$ cat src/rtl/score_pkg.sv
// Shared types and constants for the score/lives register bank feeding the scoreboard.
package score_pkg;

  typedef logic [3:0] bcd_t;

  localparam logic [1:0] ST_OVER  = 2'd0;
  localparam logic [1:0] ST_PLAY  = 2'd1;
  localparam logic [1:0] ST_DRAIN = 2'd2;

  localparam logic [3:0] MAX_LIVES       = 4'd9;
  localparam bcd_t       MAX_SCORE_ONES  = 4'd9;
  localparam bcd_t       MAX_SCORE_TENS  = 4'd9;
  localparam bcd_t       EXTRA_LIFE_TENS = 4'd5;

endpackage

$ cat src/rtl/score_keeper_bcd_pair_incr.sv
// Two-digit BCD incrementer; holds the value and flags saturation at 99.
module bcd_pair_incr
  import score_pkg::*;
(
  input  bcd_t ones,
  input  bcd_t tens,
  output bcd_t ones_inc,
  output bcd_t tens_inc,
  output logic saturated
);

  always_comb begin
    saturated = (ones == MAX_SCORE_ONES) && (tens == MAX_SCORE_TENS);
    ones_inc  = ones;
    tens_inc  = tens;
    if (!saturated) begin
      if (ones == 4'd9) begin
        ones_inc = 4'd0;
        tens_inc = tens + 4'd1;
      end else begin
        ones_inc = ones + 4'd1;
      end
    end
  end

endmodule

$ cat src/rtl/score_keeper.sv
// Score/lives bank: buffers point and life-loss pulses, commits them at the vsync rising edge.
// Optional SCORE_EXTRA_LIFE_EN awards one extra life per game when the score crosses 49->50.
//
// state | meaning
// OVER  | attract mode, events ignored, game_over high
// PLAY  | collecting events, waiting for a frame edge
// DRAIN | committing pending points one per cycle, then pending losses
module score_keeper
  import score_pkg::*;
#(
  parameter int START_LIVES = 3,
  parameter int PEND_W      = 4
) (
  input  logic       clk,
  input  logic       reset,
  input  logic       vsync,
  input  logic       point,
  input  logic       lose_life,
  input  logic       new_game,
  output bcd_t       score0,
  output bcd_t       score1,
  output logic [3:0] lives,
  output logic       game_over
);

  localparam int              CW         = (PEND_W > 4) ? PEND_W : 4;
  localparam logic [PEND_W-1:0] PEND_MAX = '1;
  localparam logic [3:0]      START_L    = 4'(START_LIVES);

  logic [1:0]        state, state_nxt;
  logic              vsync_q, frame_edge;
  logic [PEND_W-1:0] pend_pts, pend_pts_nxt;
  logic [PEND_W-1:0] pend_loss, pend_loss_nxt;
  bcd_t              score0_nxt, score1_nxt;
  bcd_t              inc_ones, inc_tens;
  logic              inc_sat;
  logic [3:0]        lives_nxt;
  logic [CW-1:0]     loss_c, lives_c;
  logic              capture;
`ifdef SCORE_EXTRA_LIFE_EN
  logic              bonus_done, bonus_nxt;
`endif

  bcd_pair_incr u_incr (
    .ones      (score0),
    .tens      (score1),
    .ones_inc  (inc_ones),
    .tens_inc  (inc_tens),
    .saturated (inc_sat)
  );

  assign frame_edge = vsync & ~vsync_q;
  assign capture    = (state != ST_OVER);
  assign loss_c     = CW'(pend_loss);
  assign lives_c    = CW'(lives);

  always_comb begin
    state_nxt     = state;
    score0_nxt    = score0;
    score1_nxt    = score1;
    lives_nxt     = lives;
    pend_pts_nxt  = pend_pts;
    pend_loss_nxt = pend_loss;
`ifdef SCORE_EXTRA_LIFE_EN
    bonus_nxt     = bonus_done;
`endif

    if (capture && point && (pend_pts != PEND_MAX))
      pend_pts_nxt = pend_pts + 1'b1;
    if (capture && lose_life && (pend_loss != PEND_MAX))
      pend_loss_nxt = pend_loss + 1'b1;

    case (state)
      ST_PLAY: begin
        if (frame_edge)
          state_nxt = ST_DRAIN;
      end
      ST_DRAIN: begin
        if (pend_pts != '0) begin
          // a point arriving in the same cycle cancels the decrement
          pend_pts_nxt = point ? pend_pts : pend_pts - 1'b1;
          if (!inc_sat) begin
            score0_nxt = inc_ones;
            score1_nxt = inc_tens;
          end
`ifdef SCORE_EXTRA_LIFE_EN
          if (!inc_sat && !bonus_done && (score0 == 4'd9) &&
              (score1 == EXTRA_LIFE_TENS - 4'd1)) begin
            bonus_nxt = 1'b1;
            if (lives < MAX_LIVES)
              lives_nxt = lives + 4'd1;
          end
`endif
        end else begin
          lives_nxt     = (loss_c >= lives_c) ? 4'd0 : 4'(lives_c - loss_c);
          pend_loss_nxt = PEND_W'(lose_life);
          state_nxt     = (lives_nxt == 4'd0) ? ST_OVER : ST_PLAY;
        end
      end
      default: ;
    endcase

    if (new_game) begin
      state_nxt     = ST_PLAY;
      score0_nxt    = 4'd0;
      score1_nxt    = 4'd0;
      lives_nxt     = START_L;
      pend_pts_nxt  = '0;
      pend_loss_nxt = '0;
`ifdef SCORE_EXTRA_LIFE_EN
      bonus_nxt     = 1'b0;
`endif
    end
  end

  always_ff @(posedge clk) begin
    if (reset) begin
      state     <= ST_OVER;
      vsync_q   <= 1'b0;
      score0    <= 4'd0;
      score1    <= 4'd0;
      lives     <= 4'd0;
      game_over <= 1'b1;
      pend_pts  <= '0;
      pend_loss <= '0;
    end else begin
      state     <= state_nxt;
      vsync_q   <= vsync;
      score0    <= score0_nxt;
      score1    <= score1_nxt;
      lives     <= lives_nxt;
      game_over <= (state_nxt == ST_OVER);
      pend_pts  <= pend_pts_nxt;
      pend_loss <= pend_loss_nxt;
    end
  end

`ifdef SCORE_EXTRA_LIFE_EN
  always_ff @(posedge clk) begin
    if (reset) bonus_done <= 1'b0;
    else       bonus_done <= bonus_nxt;
  end
`endif

endmodule

$ cat config.mk
export PLATFORM = ihp-sg13g2
export DESIGN_NAME = score_keeper
export DESIGN_NICKNAME = d
export VERILOG_FILES = /design/src/rtl/score_pkg.sv /design/src/rtl/score_keeper_bcd_pair_incr.sv /design/src/rtl/score_keeper.sv
export SDC_FILE = /design/constraint.sdc
export NUM_CORES = 1
export LEC_CHECK = 0
export BUFFER_PORTS_ARGS = -buffer_cell sg13g2_buf_1
export CORE_ASPECT_RATIO = 0.75
export CORE_MARGIN = 20
export CORE_UTILIZATION = 35
export CTS_CLUSTER_SIZE = 6
export DETAILED_ROUTE_END_ITERATION = 8
export PLACE_DENSITY = 0.63
export SETUP_SLACK_MARGIN = 0.3
export SKIP_LAST_GASP = 1
export SLEW_MARGIN = 20
export SYNTH_ARGS = -nofsm -noshare
export SYNTH_HDL_FRONTEND = slang
export SYNTH_HIERARCHICAL = 1
export SYNTH_SLANG_ARGS = --single-unit
$ cat constraint.sdc
create_clock -name clk -period 1.8 [get_ports clk]
set_input_delay 0.27 -clock clk [delete_from_list [all_inputs] [get_ports clk]]
set_output_delay 0.27 -clock clk [all_outputs]
set_load 0.05 [all_outputs]
After elaboration in Yosys (flattened, before gate mapping)
Cells that the tools add are included. Widths: inputs -> output; s select.

Register bits: 24. Input bits: 6. Output and inout bits: 13. Logic and storage cells: 60.

Add/sub/neg operators: 6. $lt $le $gt $ge: 1. Equality and inequality tests: 8. Multiplexer cells: 17. Bitwise operators: 4. Reductions and logical operators: 15.

Operators with widths (count): $mux 4 (9); $add 4x1->4 const B (4); $mux 2 (6); $eq 4x4->1 const B (2); $ne 4x4->1 const B (2); $logic_and 1x1->1 (5); $ge 4x4->1 (1); $logic_not 4->1 (1); $pmux 2 s2 (1); $reduce_and 2->1 (2); $reduce_and 4->1 (1); $reduce_bool 2->1 (2); $reduce_bool 4->1 (1); $sub 4x1->4 const B (1); $sub 4x4->4 (1); $ne 3x3->1 const B (1); $not 1->1 (3); $reduce_and 3->1 (1); $eq 2x1->1 const B (1); $eq 2x2->1 const B (1); $logic_not 2->1 (1); $ne 2x2->1 const B (1); $reduce_or 2->1 (1); $and 1x1->1 (1); $mux 1 (1).

Depth between registers and ports, before layout
Depth in word-level cells: 8. Gate-level depth with buffers: 7. Mapped depth without buffers: 6.

Cells and area by module
The synthesis kept the hierarchy.

By module, submodules not included: score_keeper (instances 1, cells each 185, area an instance 2707.0 um^2, sequential area each 1175.7 um^2); bcd_pair_incr (instances 1, cells each 27, area an instance 293.9 um^2, sequential area each 0.0 um^2).

Worst setup path before layout
No wires, ideal clock.

Path type: flip-flop to flip-flop. From: reg score1[3]. To: reg score0[2]. Library setup time: 0.126 ns. Arrival time: 1.041 ns. Required time: 1.674 ns. Setup slack: 0.633 ns. Cell stages (with the launch flop): 7. Buffers on the path: 0. Clock period less this slack: 1.167 ns. Cell sequence: dfrbpq_1 nor2b_1 nand3b_1 nor2_1 nand2b_2 nand2_1 a21oi_1.

Cells in the longest elaborated chain, start to end: 4.

RTL lines: from (decl) (line score_keeper.sv:21) `output bcd_t score1,`; from (signal assigned) (line score_keeper.sv:130) `score1 <= score1_nxt;`; $eq 4x4->1 (line score_keeper_bcd_pair_incr.sv:13) `saturated = (ones == MAX_SCORE_ONES) && (tens == MAX_SCORE_TENS);`; $logic_and 1x1->1 (line score_keeper_bcd_pair_incr.sv:13); named net inc_sat (line score_keeper.sv:36) `logic inc_sat;`; $not 1->1 (no line); $reduce_and 3->1 (no line); to (signal assigned) (line score_keeper.sv:129) `score0 <= score0_nxt;`; to (decl) (line score_keeper.sv:20) `output bcd_t score0,`.

The timed path passes the listed nets, and every way through them passes these cells. A chain may end at the register's enable or synchronous reset.

Final worst setup path
From: reg pend_loss[2], in the netlist loss_c[2]. To: reg game_over.

Cells in the longest elaborated chain, start to end: 8. Elaborated cells between the ends (all ways): 9. Those cells by class: add/sub (1); order compare (1); mux (5); reduce/logical (2).

RTL lines: from (decl) (line score_keeper.sv:33) `logic [PEND_W-1:0] pend_loss, pend_loss_nxt;`; from (signal assigned) (line score_keeper.sv:134) `pend_loss <= pend_loss_nxt;`; $sub 4x4->4 or $ge 4x4->1 (tied branches) (line score_keeper.sv:95) `lives_nxt = (loss_c >= lives_c) ? 4'd0 : 4'(lives_c - loss_c);`; $mux 4 (*) (line score_keeper.sv:95); $logic_not 4->1 (*) (line score_keeper.sv:97) `state_nxt = (lives_nxt == 4'd0) ? ST_OVER : ST_PLAY;`; $mux 1 (*) (line score_keeper.sv:97); $mux 2 (*) (line score_keeper.sv:79) `if (pend_pts != '0) begin`; $pmux 2 s2 (*) (line score_keeper.sv:73) `case (state)`; $mux 2 (*) (line score_keeper.sv:103) `if (new_game) begin`; $logic_not 2->1 (*) (line score_keeper.sv:132) `game_over <= (state_nxt == ST_OVER);`; to (signal assigned) (line score_keeper.sv:132); to (decl) (line score_keeper.sv:23) `output logic game_over`.

Mark *: on every way between the ends. The rest lies on a longest branch, timed or not.

==> run metrics <==
post-synth top area share 0.392; Slew Limit Fails 0; status finished clean; Final WS setup 0.582 ns; hold path cells 2; Placed Instance Area 0.00319 mm^2; CTS root buf buf_4; worst hold-check path type in2reg; Final ANT Viol Nets 0; Pwr Total 1.02 mW; min Tclk post-route 1.22 ns; Mapped Area 0.00300 mm^2; clock sinks 24; r2r endpoint game_over; Core Region 0.00806 mm^2; Reg power frac 0.722; Placed Cells incl. Taps 253; register clock-pin slew on the reported worst setup and hold paths 0.05 ns; fin crit share 0.677; first-pass GRT wire length 8590 um; P_int 854 uW; CP Cell Sequence buf_1 > nand2b_1 > nand3_1 > nand3b_1 > a21oi_2 > o21ai_1 > and2_1; Antenna Cells 0; Remaining DRCs 0; Area contributors post-synth dfrbpq_1, a21oi_1, nand2_1; # rows 20; Psw 164 uW; Comb pwr share 0.066; pins over their fanout limit 0; Sw Ratio 0.161; worst slack, placed 0.610 ns; Nets 266; CP endpoint kind register; initial antenna violation count 0; Hold Slack 0.240 ns; Critical Path Source Type register; RSZ-0062 raised after global routing no; Rel. slew slack 0.901; syn avg cell area 14.2 um^2; IO Port Bufs 18; fin area 0.00327 mm^2; post-synth top area cell dfrbpq_1; vias per cell 5.76; Seq cells post-synth 24; Reg2Reg Setup Slack 0.58 ns; f_max 0.821 GHz; final std cells w/o fill 258; total track usage 0.0417; pin count of the biggest net entering global routing 9; worst path arrival time 1.30 ns; Die Y-Extent 120 um; RD Place Congestion 0.478; synth unique cells 32; Mapped Cells 212; filler cell count 531; share of post-route cells with drive strength above 1 0.0465; WS Path Type reg2reg; CTS tree done; cts bufs inserted 5; CTS Buffer Depth 2; Max H-tree Level 2; total global routing overflow 0; power share of the clock group 0.212; R2R cell count 7; Multi-input gate area 0.00158 mm^2; Fin Setup TNS 0 ns; postcts setup bufs 0; post-cts repair resize count 0; Slowest-stage cell, CP dfrbpq_1; Pre-Repair DR Iteration Count 4; later-pin clock latency in the skew report 0.19 ns; Die Width 147 um; clk_skew 0.00293 ns; max incr delay on CP 0.18 ns; number of global-route vias before repair 1,550; Worst VDD drop 8.01 mV; Post-Route WL 4970 um; Setup-failing EPs final 0; Initial Util 0.373; required time of the critical path 1.88 ns; Area Overhead vs Synth 8.83%; Vias 1,485; P_leak 305 nW; TAP cells 0; Max Cap Viol 0; RR Startpoint loss_c[2]; CP Max Fanout 8; per-cell routed wire length 19.3 um; worst-margin pin slew 0.248 ns; HP Start vsync; Pwr per Cell Area 312 mW/mm^2; final core occ 0.405; Hold Path Sink vsync_q; FF+latch area 0.00118 mm^2; cts-stage hold buffer count 0; final hold viol count 0; Iter 0 DRT Violations 74; sequential area share after synthesis 0.392; DP HPWL 3880 um; I/O pins 19; Die Area 0.0177 mm^2; yosys warns 4
sequential cells by signal, indices dropped and copies added (netlist names):
register and cells:
score0 4, loss_c 4, state 2, score1 4
pend_pts 4, lives 4, game_over 1, vsync_q 1
power groups by stage:
stage / Combinational, mW / Sequential, mW / Clock (mW)
2_1_floorplan: 0.0503 / 0.750 / 0
3_3_place_gp: 0.0664 / 0.744 / 0
3_5_place_dp: 0.0659 / 0.744 / 0
4_1_cts: 0.0664 / 0.734 / 0.227
5_1_grt: 0.0761 / 0.735 / 0.245
6_report: 0.0673 / 0.735 / 0.215
routing by layer:
| layer | share of wire | up-vias | GRT usage | routed length, um |
|---|---|---|---|---|
| Metal1 | - | 811 | - | - |
| Metal2 | 0.49 | 662 | 0.0929 | 2460 |
| Metal3 | 0.50 | 12 | 0.0760 | 2490 |
| Metal4 | 0.0048 | 0 | 0 | 24 |
| Metal5 | 0 | - | 0 | 0 |
final cells by class:
type                    instances  area share
clock buffers                   5      0.0222
multi-input cells             166       0.484
repair buffers                 27      0.0600
inverters                      12      0.0200
flip-flops and latches         24       0.360
tie cells                      24      0.0533
worst max path at each step:
stage | start | endpoint | slack (ns) | cells after the start
6_report | loss_c[2] | game_over | 0.58 | 7
5_1_grt | loss_c[2] | game_over | 0.39 | 7
4_1_cts | loss_c[2] | game_over | 0.57 | 7
3_5_place_dp | loss_c[2] | game_over | 0.61 | 7
3_3_place_gp | point | pend_pts[1] | 0.60 | 7
2_1_floorplan | score1[3] | score0[2] | 0.63 | 6
layout by cell type, fill, tap and decap left out, drive strengths merged:
| master | instances |
|---|---|
| nand2 | 34 |
| nand3b | 3 |
| mux2 | 2 |
| dfrbpq | 24 |
| a21oi | 29 |
| nand3 | 7 |
| nor2b | 9 |
| nor4 | 4 |
| a22oi | 3 |
| o21ai | 16 |
| nand4 | 3 |
| a21o | 2 |
| or3 | 1 |
| and2 | 9 |
| xnor2 | 7 |
| or2 | 3 |
| a221oi | 4 |
| nor3 | 6 |
| tiehi | 24 |
| nor2 | 13 |
| nand2b | 9 |
| and3 | 2 |
| buf | 32 |
| inv | 12 |
Yosys cell counts:
master,count
nand2_1,34
a21oi_1,28
dfrbpq_1,24
o21ai_1,16
inv_1,12
nor2_1,12
and2_1,9
nand2b_1,8
nand3_1,7
xnor2_1,7
nor2b_1,6
nor3_1,6
a221oi_1,4
buf_8,4
a22oi_1,3
buf_1,3
nand3b_1,3
nand4_1,3
nor2b_2,3
nor4_1,3
or2_1,3
a21o_1,2
and3_1,2
mux2_1,2
a21oi_2,1
buf_16,1
buf_2,1
nand2b_2,1
nor2_2,1
nor4_2,1
or3_1,1
tiehi,1
kinds of logic (layout without fill, tap and decap cells):
family / count (synthesis) / count (layout) / share of synthesized area
and+or+nand+nor: 103 / 103 / 0.305
AOI/OAI and AO/OA: 54 / 54 / 0.177
DFF: 24 / 24 / 0.392
buffers and inverters: 21 / 44 / 0.0786
xor gates and xnor gates: 7 / 7 / 0.0339
muxes: 2 / 2 / 0.0121
other: 1 / 24 / 0.00242
critical path: cells and delay by family (launching register included):
family / cells / cell delay, ns
buf+inv: 1 / 0.15
simple gates: 4 / 0.54
flops: 1 / 0.18
compound gates: 2 / 0.23
No activity file was read; power rests on OpenSTA's default activity.
